File: config.mk
export PLATFORM = ihp-sg13g2
export DESIGN_NAME = xpt_phase_sequencer
export DESIGN_NICKNAME = d
export VERILOG_FILES = /design/src/rtl/xpt_phase_sequencer.sv
export SDC_FILE = /design/constraint.sdc
export NUM_CORES = 1
export LEC_CHECK = 0
export BUFFER_PORTS_ARGS = -buffer_cell sg13g2_buf_2
export CORE_ASPECT_RATIO = 0.8
export CORE_MARGIN = 17
export CORE_UTILIZATION = 50
export DETAILED_ROUTE_END_ITERATION = 6
export PLACE_DENSITY_LB_ADDON = 0.15
export RECOVER_POWER = 50
export REMOVE_ABC_BUFFERS = 1
export SLEW_MARGIN = 20
export SYNTH_ARGS = -nofsm -noshare
export SYNTH_HDL_FRONTEND = slang
export SYNTH_SLANG_ARGS = --single-unit
File: constraint.sdc
create_clock -name CLK -period 1.4 [get_ports CLK]
set_clock_uncertainty 0.15 [all_clocks]
set_input_delay 0.28 -clock CLK [delete_from_list [all_inputs] [get_ports CLK]]
set_output_delay 0.28 -clock CLK [all_outputs]
set_load 0.02 [all_outputs]
File: src/rtl/xpt_phase_sequencer.sv
// Instruction phase sequencer: fetches opcodes, steps the XPT phase timer,
// and runs decoder-requested memory read/write cycles with a bus timeout.
module xpt_phase_sequencer #(
    parameter int unsigned WAIT_MAX     = 15,
    parameter logic [7:0]  ITABLE_RESET = 8'h00
) (
    input  logic       CLK,
    input  logic       RST,
    input  logic       PR_Reset_XPT,
    input  logic       P2_Set_CM1,
    input  logic       P2_Reset_ITABLE,
    input  logic       PC_R0,
    input  logic       PC_R1,
    input  logic       PC_R2,
    input  logic       PC_W0,
    input  logic       PC_W1,
    input  logic       PC_W2,
    input  logic       mem_ready,
    input  logic [7:0] mem_rdata,
    output logic       enable,
    output logic [3:0] XPT,
    output logic [3:0] notXPT,
    output logic [7:0] ITABLE,
    output logic [7:0] notITABLE,
    output logic       CM1,
    output logic       mem_req,
    output logic       mem_we,
    output logic       ad_sel_pc,
    output logic       pc_inc,
    output logic [7:0] dt_latch,
    output logic       err_seq,
    output logic       err_bus
);

    localparam int unsigned XPT_W  = 4;
    localparam int unsigned DATA_W = 8;
    localparam int unsigned WCNT_W = 8;
    localparam logic [XPT_W-1:0]  XPT_LAST  = XPT_W'(15);
    localparam logic [WCNT_W-1:0] WAIT_LAST = WCNT_W'(WAIT_MAX - 1);

    typedef enum logic [1:0] {
        ST_FETCH   = 2'd0,
        ST_EXEC    = 2'd1,
        ST_MEMWAIT = 2'd2
    } state_e;

    state_e              state_q,     state_d;
    logic [XPT_W-1:0]    xpt_q,       xpt_d;
    logic [DATA_W-1:0]   itable_q,    itable_d;
    logic                cm1_q,       cm1_d;
    logic                mem_req_q,   mem_req_d;
    logic                mem_we_q,    mem_we_d;
    logic                ad_sel_pc_q, ad_sel_pc_d;
    logic                pc_inc_q,    pc_inc_d;
    logic [DATA_W-1:0]   dt_latch_q,  dt_latch_d;
    logic                err_seq_q,   err_seq_d;
    logic                err_bus_q,   err_bus_d;
    logic [WCNT_W-1:0]   wait_cnt_q,  wait_cnt_d;
    logic                pend_pr_q,   pend_pr_d;
    logic                pend_cm1_q,  pend_cm1_d;
    logic                pend_rit_q,  pend_rit_d;

    logic rd_any_c;
    logic wr_any_c;
    logic do_end_c;
    logic end_cm1_c;
    logic end_rit_c;
    logic do_step_c;

    assign rd_any_c = PC_R0 | PC_R1 | PC_R2;
    assign wr_any_c = PC_W0 | PC_W1 | PC_W2;

    // State register and all registered outputs
    always_ff @(posedge CLK) begin
        if (RST) begin
            state_q     <= ST_FETCH;
            xpt_q       <= '0;
            itable_q    <= ITABLE_RESET;
            cm1_q       <= 1'b1;
            mem_req_q   <= 1'b0;
            mem_we_q    <= 1'b0;
            ad_sel_pc_q <= 1'b0;
            pc_inc_q    <= 1'b0;
            dt_latch_q  <= '0;
            err_seq_q   <= 1'b0;
            err_bus_q   <= 1'b0;
            wait_cnt_q  <= '0;
            pend_pr_q   <= 1'b0;
            pend_cm1_q  <= 1'b0;
            pend_rit_q  <= 1'b0;
        end else begin
            state_q     <= state_d;
            xpt_q       <= xpt_d;
            itable_q    <= itable_d;
            cm1_q       <= cm1_d;
            mem_req_q   <= mem_req_d;
            mem_we_q    <= mem_we_d;
            ad_sel_pc_q <= ad_sel_pc_d;
            pc_inc_q    <= pc_inc_d;
            dt_latch_q  <= dt_latch_d;
            err_seq_q   <= err_seq_d;
            err_bus_q   <= err_bus_d;
            wait_cnt_q  <= wait_cnt_d;
            pend_pr_q   <= pend_pr_d;
            pend_cm1_q  <= pend_cm1_d;
            pend_rit_q  <= pend_rit_d;
        end
    end

    // Next-state logic: per-state decisions, then shared end-of-phase / step actions
    always_comb begin
        state_d     = state_q;
        xpt_d       = xpt_q;
        itable_d    = itable_q;
        cm1_d       = cm1_q;
        mem_we_d    = mem_we_q;
        pc_inc_d    = 1'b0;
        dt_latch_d  = dt_latch_q;
        err_seq_d   = err_seq_q;
        err_bus_d   = err_bus_q;
        wait_cnt_d  = wait_cnt_q;
        pend_pr_d   = pend_pr_q;
        pend_cm1_d  = pend_cm1_q;
        pend_rit_d  = pend_rit_q;
        do_end_c    = 1'b0;
        end_cm1_c   = 1'b0;
        end_rit_c   = 1'b0;
        do_step_c   = 1'b0;

        unique case (state_q)
            ST_FETCH: begin
                // Opcode accepted only once the request is actually on the bus
                if (mem_req_q && mem_ready) begin
                    itable_d = mem_rdata;
                    cm1_d    = 1'b0;
                    xpt_d    = '0;
                    pc_inc_d = 1'b1;
                    state_d  = ST_EXEC;
                end
            end
            ST_EXEC: begin
                if (rd_any_c || wr_any_c) begin
                    state_d    = ST_MEMWAIT;
                    wait_cnt_d = '0;
                    mem_we_d   = wr_any_c;
                    if (rd_any_c && wr_any_c) begin
                        err_seq_d = 1'b1;
                    end
                    pend_pr_d  = PR_Reset_XPT;
                    pend_cm1_d = P2_Set_CM1;
                    pend_rit_d = P2_Reset_ITABLE;
                end else if (PR_Reset_XPT) begin
                    do_end_c  = 1'b1;
                    end_cm1_c = P2_Set_CM1;
                    end_rit_c = P2_Reset_ITABLE;
                end else begin
                    do_step_c = 1'b1;
                end
            end
            ST_MEMWAIT: begin
                if (mem_ready) begin
                    if (!mem_we_q) begin
                        dt_latch_d = mem_rdata;
                    end
                    mem_we_d   = 1'b0;
                    pend_pr_d  = 1'b0;
                    pend_cm1_d = 1'b0;
                    pend_rit_d = 1'b0;
                    if (pend_pr_q) begin
                        do_end_c  = 1'b1;
                        end_cm1_c = pend_cm1_q;
                        end_rit_c = pend_rit_q;
                    end else begin
                        do_step_c = 1'b1;
                    end
                end else if (wait_cnt_q == WAIT_LAST) begin
                    err_bus_d  = 1'b1;
                    mem_we_d   = 1'b0;
                    xpt_d      = '0;
                    cm1_d      = 1'b1;
                    itable_d   = ITABLE_RESET;
                    pend_pr_d  = 1'b0;
                    pend_cm1_d = 1'b0;
                    pend_rit_d = 1'b0;
                    state_d    = ST_FETCH;
                end else begin
                    wait_cnt_d = wait_cnt_q + WCNT_W'(1);
                end
            end
            default: begin
                state_d = ST_FETCH;
            end
        endcase

        // End of phase sequence: restart timer, optionally clear opcode / refetch
        if (do_end_c) begin
            xpt_d = '0;
            if (end_rit_c) begin
                itable_d = ITABLE_RESET;
            end
            if (end_cm1_c) begin
                cm1_d   = 1'b1;
                state_d = ST_FETCH;
            end else begin
                state_d = ST_EXEC;
            end
        end

        // Phase advance; the timer never wraps, running off the end is an error
        if (do_step_c) begin
            if (xpt_q == XPT_LAST) begin
                err_seq_d = 1'b1;
                xpt_d     = '0;
                itable_d  = ITABLE_RESET;
                cm1_d     = 1'b1;
                state_d   = ST_FETCH;
            end else begin
                xpt_d   = xpt_q + XPT_W'(1);
                state_d = ST_EXEC;
            end
        end

        // Bus request drops for one cycle whenever FETCH is (re)entered
        mem_req_d   = (state_d == ST_MEMWAIT) ||
                      ((state_q == ST_FETCH) && (state_d == ST_FETCH));
        ad_sel_pc_d = (state_d == ST_FETCH);
    end

    assign enable    = (state_q == ST_EXEC);
    assign XPT       = xpt_q;
    assign notXPT    = ~xpt_q;
    assign ITABLE    = itable_q;
    assign notITABLE = ~itable_q;
    assign CM1       = cm1_q;
    assign mem_req   = mem_req_q;
    assign mem_we    = mem_we_q;
    assign ad_sel_pc = ad_sel_pc_q;
    assign pc_inc    = pc_inc_q;
    assign dt_latch  = dt_latch_q;
    assign err_seq   = err_seq_q;
    assign err_bus   = err_bus_q;

endmodule

==> results of run 1 <==
layer usage:
layer / up-vias / track usage, % / wire length [um]
Metal5: - / 0 / 0
Metal2: 772 / 15.7 / 3590
Metal1: 967 / - / -
Metal3: 6 / 12.3 / 3240
Metal4: 0 / 0 / 11
final timing paths:
path / end / cells past startpoint / startpoint / slack, ps
max: pend_cm1_q / 5 / wait_cnt_q[1] / 50
min: err_bus / 2 / RST / 70
max reg2reg: pend_cm1_q / 5 / wait_cnt_q[1] / 50
min reg2reg: err_bus / 2 / err_bus / 140
cells in the mapped netlist:
master / count
dfrbpq_1: 40
nor2_1: 26
nand2_1: 22
a21oi_1: 20
inv_1: 19
nand2b_1: 19
a22oi_1: 11
o21ai_1: 11
and2_1: 6
nand4_1: 5
buf_1: 4
xor2_1: 4
a21oi_2: 3
a221oi_1: 3
nand3_1: 3
nor3_2: 3
and3_1: 2
and4_1: 2
nand3b_1: 2
nor2_2: 2
or2_1: 2
or3_1: 2
a21o_1: 1
buf_2: 1
inv_2: 1
nand2b_2: 1
nor2b_1: 1
tiehi: 1
xnor2_1: 1
placed cells by master (no fill, tap or decap), drive strengths merged:
| master | instances |
|---|---|
| nand4 | 5 |
| xnor2 | 1 |
| and3 | 2 |
| nand2b | 20 |
| a21oi | 23 |
| xor2 | 4 |
| and4 | 2 |
| or3 | 2 |
| nand3b | 2 |
| dfrbpq | 40 |
| inv | 20 |
| nor2b | 1 |
| a22oi | 11 |
| tiehi | 40 |
| nor2 | 28 |
| or2 | 2 |
| a21o | 1 |
| o21ai | 11 |
| and2 | 6 |
| nand3 | 3 |
| buf | 85 |
| a221oi | 3 |
| nand2 | 22 |
| nor3 | 3 |
worst max-delay path: stages, from the launching register on:
cell and delay [ps]:
dfrbpq_1 200, nor2b_1 150, nand4_1 310, a22oi_1 240
nand2b_1 120, a21oi_1 60
area by class of cell:
class | instances | share of cell area (%)
clock buffer | 9 | 2.88
inverter | 20 | 2.44
multi-input combinational | 152 | 31.9
sequential | 40 | 43.3
tie | 40 | 6.41
timing repair buffer | 76 | 13.1
state kept, by name, summed over array words and instances (netlist names), 2 cells and up:
| name | flops |
|---|---|
| ITABLE | 8 |
| XPT | 4 |
| dt_latch | 8 |
| state_q | 2 |
| wait_cnt_q | 8 |
logic make-up after synthesis:
group | after synthesis | share of synthesized area [%]
and+or+nand+nor | 98 | 24.5
buffers and inverters | 25 | 4.18
DFF | 40 | 55.0
AOI/OAI and AO/OA | 49 | 14.0
other | 1 | 0.204
xor gates and xnor gates | 5 | 2.04
power breakdown:
group          switching (mW)  internal, mW
sequential             0.0148          1.58
combinational           0.109        0.0630
clock                   0.241         0.235
total                   0.365          1.88
==> results by group, run 1 <==
Floorplanning
  • FP Rows: 19
  • I/O Pins: 60
  • Horiz. Die Dim: 128 um
  • Die H: 110 um
  • N_taps: 0
  • CORE AREA: 6760 um2
  • Initial Util: 52.7%
  • Die area: 14,100 um2

Clocking
  • Post-CTS setup buffers: 0
  • CTS buffer count: 9
  • Sink Count: 40
  • Clk root buf: buf_4
  • Clk buf depth: 2
  • Clk Latency, worst-skew pair: 220 ps
  • Clock slew at reported path FFs: 40 ps
  • H-tree level count: 3
  • PostCTS Resize Cnt: 0
  • CTS Hold Bufs: 0
  • CTS tree: built

Final layout
  • Post-route cell area: 4530 um2
  • Diodes inserted: 0
  • Filler instances: 385
  • Reg area: 1960 um2
  • Syn-to-layout area delta: 27.1%
  • Multi-input gate area: 1440 um2
  • Core Util, Final: 67.1%
  • Layout cell share with drive strength beyond 1: 12.5%
  • Finished Layout Cells: 337
  • Final nets: 359

Worst hold path
  • Worst Hold Class: in2reg

Critical path
  • CP Data Arrival Time: 1300 ps
  • Worst setup EP type: register
  • Critical setup path kind: reg2reg
  • Critical Path RT: 1350 ps
  • Crit path launch type: register
  • CP max FO: 4

Placement
  • Placed cell count: 328
  • IO buf count: 59
  • Post-Place Cell Area: 4470 um2
  • Placed wire-length estimate: 5550 um
  • GPL Wtd Cong: 0.466
  • Setup WS pre-CTS: 43.8 ps

Timing
  • Worst rel slew slack: 87.9%
  • Final hold vios: 0
  • Hold_ws: 67.3 ps
  • Fmax: 741 MHz
  • RSZ-0062 raised after global routing: false
  • Setup TNS: 0 ps
  • Final worst slack: 50.9 ps
  • Tmin final: 1350 ps
  • Pins Over Slew Limit: 0
  • Setup Viol. Count Final: 0
  • Final worst-path cycle share: 96.4%
  • Number of max-fanout violations in the final report: 0
  • Measured slew at the worst slew-check pin: 304 ps

Pwr
  • Tot Pwr: 2.25 mW
  • Pleak: 147 nW
  • Power density over the cells: 496 nW/um2
  • Worst vdd ir: 0.00358 V

Synthesis
  • Synth Instances: 218
  • Top cells by area, synth: dfrbpq_1, nor2_1, a21oi_1
  • #FFs+latches synth: 40
  • Ys Warns: 1
  • Netlist cell types: 29
  • Synth area leader: dfrbpq_1
  • Register area share after synthesis: 55.0%
  • Area share of the largest cell type after synthesis: 55.0%
  • Cell area after synthesis: 3560 um2
  • Syn Area/Cell: 16.3 um2

Global route
  • Largest net degree at the start of global routing: 9
  • Gr usage total: 6.93%
  • Vias in the first global route: 1,871
  • Global-route wire length before repair: 10,900 um
  • Grt ovf: 0
  • Initial antenna violation count: 0

Run
  • Number of max-cap violations: 0

Detailed routing
  • Post-Route WL: 6840 um
  • Total number of vias: 1,745
  • Drt wl/cell: 20.3 um
  • DR DRC count: 0
  • Post-DRT Antenna Nets: 0
  • Via density per instance: 5.18
  • Iteration-0 DRC Markers: 62
  • First-pass DRT Iterations: 4

Outcome
  • Status: finished clean
(Power assumes the default switching activity.)
==> inputs of run 2 (changes only) <==
Settings changed: CORE_ASPECT_RATIO 0.8 to unset.
==> results by group, run 2 (synthesized netlist as in run 1, its figures left out) <==
Outcome
  • Status: finished clean (unchanged)

Critical path
  • Critical setup path kind: reg2reg (unchanged)
  • CP Data Arrival Time: 1200 ps (was 1300 ps)
  • Worst r2r src: state_q[1] (was wait_cnt_q[1])
  • Critical Path RT: 1330 ps (was 1350 ps)
  • Worst flop-to-flop path endpoint: ad_sel_pc (was pend_cm1_q)
  • CP max FO: 6 (was 4)
  • R2R Setup Slk: 130 ps (was 50 ps)
  • R2R depth: 6 (was 5)
  • Worst setup EP type: register (unchanged)
  • Crit path launch type: register (unchanged)

Global route
  • Metal4 global-route usage: 0% (unchanged)
  • Vias in the first global route: 1,779 (was 1,871)
  • Global-route wire length before repair: 11,200 um (was 10,900 um)
  • Grt ovf: 0 (unchanged)
  • Gr usage total: 7.27% (was 6.93%)
  • GR Layer Usage Metal2: 19.4% (was 15.7%)
  • Initial antenna violation count: 0 (unchanged)
  • Largest net degree at the start of global routing: 9 (unchanged)
  • Global routing usage on Metal3: 10.7% (was 12.3%)
  • GR peak layer: Metal2 (unchanged)

Floorplanning
  • CORE AREA: 6670 um2 (was 6760 um2)
  • Die area: 14,000 um2 (was 14,100 um2)
  • N_taps: 0 (unchanged)
  • Horiz. Die Dim: 118 um (was 128 um)
  • FP Rows: 21 (was 19)
  • Initial Util: 53.4% (was 52.7%)
  • Die H: 118 um (was 110 um)
  • I/O Pins: 60 (unchanged)

Clocking
  • PostCTS Resize Cnt: 0 (unchanged)
  • Post-CTS setup buffers: 0 (unchanged)
  • H-tree level count: 3 (unchanged)
  • CTS buffer count: 9 (unchanged)
  • Clk root buf: buf_4 (unchanged)
  • Clock slew at reported path FFs: 40 ps (about the same)
  • Clk buf depth: 2 (unchanged)
  • Sink Count: 40 (unchanged)
  • Clk Latency, worst-skew pair: 230 ps (was 220 ps)
  • CTS Hold Bufs: 0 (unchanged)
  • CTS tree: built (unchanged)

Timing
  • Final worst-path cycle share: 90.8% (was 96.4%)
  • Worst rel slew slack: 89.8% (was 87.9%)
  • Setup TNS: 0 ps (unchanged)
  • Number of max-fanout violations in the final report: 0 (unchanged)
  • RSZ-0062 raised after global routing: false (unchanged)
  • Setup Viol. Count Final: 0 (unchanged)
  • Hold_ws: 83.3 ps (was 67.3 ps)
  • Final worst slack: 128 ps (was 50.9 ps)
  • Tmin final: 1270 ps (was 1350 ps)
  • Final hold vios: 0 (unchanged)
  • Pins Over Slew Limit: 0 (unchanged)
  • Measured slew at the worst slew-check pin: 256 ps (was 304 ps)
  • Fmax: 786 MHz (was 741 MHz)

Detailed routing
  • Total number of vias: 1,760 (was 1,745)
  • Post-Route WL: 6930 um (was 6840 um)
  • Post-DRT Antenna Nets: 0 (unchanged)
  • First-pass DRT Iterations: 4 (unchanged)
  • Via density per instance: 5.21 (was 5.18)
  • DR DRC count: 0 (unchanged)
  • Iteration-0 DRC Markers: 99 (was 62)
  • Drt wl/cell: 20.5 um (was 20.3 um)

Final layout
  • Syn-to-layout area delta: 27.3% (was 27.1%)
  • Post-route cell area: 4540 um2 (was 4530 um2)
  • Finished Layout Cells: 338 (was 337)
  • Filler instances: 363 (was 385)
  • Core Util, Final: 68.1% (was 67.1%)
  • Final nets: 360 (was 359)
  • Most common cell after layout, fill and taps aside: buf_1 (unchanged)
  • Diodes inserted: 0 (unchanged)
  • Layout cell share with drive strength beyond 1: 12.4% (was 12.5%)
  • Most frequent cells in the layout: buf_1, dfrbpq_1, tiehi, nor2_1, buf_2 (unchanged)

Pwr
  • Tot Pwr: 2.26 mW (was 2.25 mW)
  • Pleak: 147 nW (about the same)
  • Power density over the cells: 497 nW/um2 (was 496 nW/um2)
  • Worst vdd ir: 0.00506 V (was 0.00358 V)

Placement
  • Setup WS pre-CTS: -23.0 ps (was 43.8 ps)
  • IO buf count: 59 (unchanged)
  • Placed wire-length estimate: 5570 um (was 5550 um)
  • GPL Wtd Cong: 0.471 (was 0.466)
  • Post-Place Cell Area: 4480 um2 (was 4470 um2)
  • Placed cell count: 329 (was 328)

Worst hold path
  • Worst Hold Class: in2reg (unchanged)
  • Hold_sp: mem_rdata[1] (was RST)
  • Hold Crit Endpoint: dt_latch[1] (was err_bus)
  • WHS Path Cells: 3 (was 2)

Run
  • Number of max-cap violations: 0 (unchanged)
-- run 2: worst max path at each step --
stage	from	endpoint	slack (ps)	depth (start not counted)
6_report	state_q[1]	ad_sel_pc	130	6
5_1_grt	state_q[1]	ad_sel_pc	10	6
3_5_place_dp	PC_R0	ad_sel_pc	-20	6
3_3_place_gp	PC_R0	ad_sel_pc	-30	6
4_1_cts	state_q[1]	ad_sel_pc	120	6
2_1_floorplan	PC_W0	wait_cnt_q[7]	180	5
-- run 2: area by class of cell --
cell class | instances | area [um2] | area share (%)
Sequential cell | 40 | 1960 | 43.2
Multi-Input combinational cell | 152 | 1440 | 31.8
Timing Repair Buffer | 77 | 602 | 13.3
Inverter | 20 | 111 | 2.44
Tie cell | 40 | 290 | 6.40
Clock buffer | 9 | 131 | 2.88
-- run 2: critical path: stages, from the launching register on --
cell and delay (ps):
dfrbpq_1 220, nand2b_1 160, inv_2 80, nand3_1 130
nor2_1 90, a221oi_1 130, a221oi_1 160
-- run 2: power by group --
| group | internal, mW | total (mW) | switching, mW |
|---|---|---|---|
| sequential | 1.58 | 1.60 | 0.0136 |
| clock | 0.235 | 0.482 | 0.247 |
| combinational | 0.0636 | 0.176 | 0.112 |
-- run 2: metal layers --
metal	routed length, um	part of all wire (%)
Metal2	3930	57
Metal3	2890	42
Metal4	93	1.3
Metal5	8	0.12
==> inputs of run 3 (changes only) <==
Settings changed: CORE_ASPECT_RATIO set to 0.6.
==> results by group, run 3 (synthesized netlist as in run 1, its figures left out) <==
Outcome
  • Status: finished clean (unchanged)

Timing
  • Measured slew at the worst slew-check pin: 306 ps (was 256 ps)
  • Final hold vios: 0 (unchanged)
  • Number of max-fanout violations in the final report: 0 (unchanged)
  • Tmin final: 1330 ps (was 1270 ps)
  • Final worst-path cycle share: 94.8% (was 90.8%)
  • RSZ-0062 raised after global routing: true (was false)
  • Pins Over Slew Limit: 0 (unchanged)
  • Hold_ws: 81.7 ps (was 83.3 ps)
  • Setup Viol. Count Final: 0 (unchanged)
  • Fmax: 753 MHz (was 786 MHz)
  • Worst rel slew slack: 87.8% (was 89.8%)
  • Setup TNS: 0 ps (unchanged)

Floorplanning
  • Die H: 99.4 um (was 118 um)
  • N_taps: 0 (unchanged)
  • Die area: 14,200 um2 (was 14,000 um2)
  • CORE AREA: 6560 um2 (was 6670 um2)
  • Initial Util: 54.3% (was 53.4%)
  • FP Rows: 16 (was 21)
  • Horiz. Die Dim: 143 um (was 118 um)
  • I/O Pins: 60 (unchanged)

Worst hold path
  • Hold_sp: RST (was mem_rdata[1])
  • Worst Hold Class: in2reg (unchanged)
  • Hold Crit Endpoint: XPT[0] (was dt_latch[1])
  • WHS Path Cells: 2 (was 3)

Clocking
  • Clk root buf: buf_4 (unchanged)
  • CTS tree: built (unchanged)
  • CTS buffer count: 9 (unchanged)
  • H-tree level count: 3 (unchanged)
  • Clk Latency, worst-skew pair: 230 ps (about the same)
  • Clock slew at reported path FFs: 40 ps (about the same)
  • Clk buf depth: 2 (unchanged)
  • Sink Count: 40 (unchanged)

Final layout
  • Post-route cell area: 4570 um2 (was 4540 um2)
  • Syn-to-layout area delta: 28.3% (was 27.3%)
  • Diodes inserted: 0 (unchanged)
  • Layout cell share with drive strength beyond 1: 13.2% (was 12.4%)
  • Filler instances: 354 (was 363)
  • Core Util, Final: 69.7% (was 68.1%)
  • Most frequent cells in the layout: buf_1, dfrbpq_1, tiehi, nor2_1, buf_2 (unchanged)
  • Finished Layout Cells: 341 (was 338)
  • Most common cell after layout, fill and taps aside: buf_1 (unchanged)
  • Final nets: 363 (was 360)

Critical path
  • R2R depth: 6 (unchanged)
  • Worst r2r src: state_q[1] (unchanged)
  • Worst setup EP type: register (unchanged)
  • Critical Path RT: 1320 ps (was 1330 ps)
  • CP max FO: 6 (unchanged)
  • R2R Setup Slk: 70 ps (was 130 ps)
  • CP Data Arrival Time: 1250 ps (was 1200 ps)
  • Crit path launch type: register (unchanged)
  • Critical setup path kind: reg2reg (unchanged)
  • Worst flop-to-flop path endpoint: ad_sel_pc (unchanged)

Detailed routing
  • Via density per instance: 5.29 (was 5.21)
  • Iteration-0 DRC Markers: 133 (was 99)
  • Post-Route WL: 7430 um (was 6930 um)
  • First-pass DRT Iterations: 4 (unchanged)
  • Post-DRT Antenna Nets: 0 (unchanged)
  • Total number of vias: 1,805 (was 1,760)
  • Drt wl/cell: 21.8 um (was 20.5 um)
  • DR DRC count: 0 (unchanged)

Global route
  • Grt ovf: 0 (unchanged)
  • Global-route wire length before repair: 11,600 um (was 11,200 um)
  • Initial antenna violation count: 0 (unchanged)
  • Largest net degree at the start of global routing: 9 (unchanged)
  • Gr usage total: 7.52% (was 7.27%)
  • Vias in the first global route: 1,908 (was 1,779)

Pwr
  • Power density over the cells: 495 nW/um2 (was 497 nW/um2)
  • Worst vdd ir: 0.00638 V (was 0.00506 V)
  • Pleak: 138 nW (was 147 nW)

Placement
  • Post-Place Cell Area: 4470 um2 (was 4480 um2)
  • GPL Wtd Cong: 0.524 (was 0.471)
  • Placed cell count: 328 (was 329)
  • IO buf count: 59 (unchanged)
  • Placed wire-length estimate: 6020 um (was 5570 um)

Run
  • Number of max-cap violations: 0 (unchanged)
## run 3: changes by cell type in the layout (fill, tap and decap cells not counted)
cell / delta
buf_1: +2
nand2b_1: -2
nand2b_2: +2
buf_2: +1
## run 3: per-layer routing
| metal | routed length (um) | global-route usage (%) |
|---|---|---|
| Metal4 | 197 | 0 |
| Metal3 | 3760 | 13.7 |
| Metal2 | 3480 | 16.7 |
| Metal5 | 0 | 0 |
## run 3: worst max-delay path by stage
stage / end / depth (start not counted) / startpoint / slack [ps]
after floorplan: wait_cnt_q[7] / 5 / PC_W0 / 180
after global placement: ad_sel_pc / 6 / PC_R0 / 8
after detailed placement: ad_sel_pc / 6 / PC_R0 / -70
after CTS: ad_sel_pc / 6 / state_q[1] / 80
after global routing: ad_sel_pc / 6 / state_q[1] / -30
final: ad_sel_pc / 6 / state_q[1] / 70
## run 3: what timing repair did
action,in CTS,in global routing
setup buffers,0,4
hold buffers,0,0
setup endpoints to repair,0,7
resized for setup,0,3
## run 3: worst max-delay path, stage by stage (launching register included)
cell and delay, ps:
dfrbpq_1 230, nand2b_2 150, inv_2 60, nand3_1 130, nor2_1 90, a221oi_1 150, a221oi_1 200
## run 3: cell type report
type                    count  area, um2  area share [%]
flip-flops and latches     40       1960            42.9
inverters                  20        111            2.42
tie cells                  40        290            6.35
multi-input cells         152       1460            31.8
clock buffers               9        131            2.86
repair buffers             80        626            13.7
## run 3: where the power goes
part	switching [mW]	total [mW]	internal [mW]
Sequential	0.0151	1.60	1.58
Combinational	0.114	0.179	0.0651
Clock	0.250	0.486	0.235
## run 3: stage by stage
stage,total power [mW],setup slack (ps)
finish,2.26,72.5
global route,2.34,-33.5
CTS,2.28,81.0
detailed placement,1.80,-72.1
global placement,1.80,7.82
floorplan,1.71,178
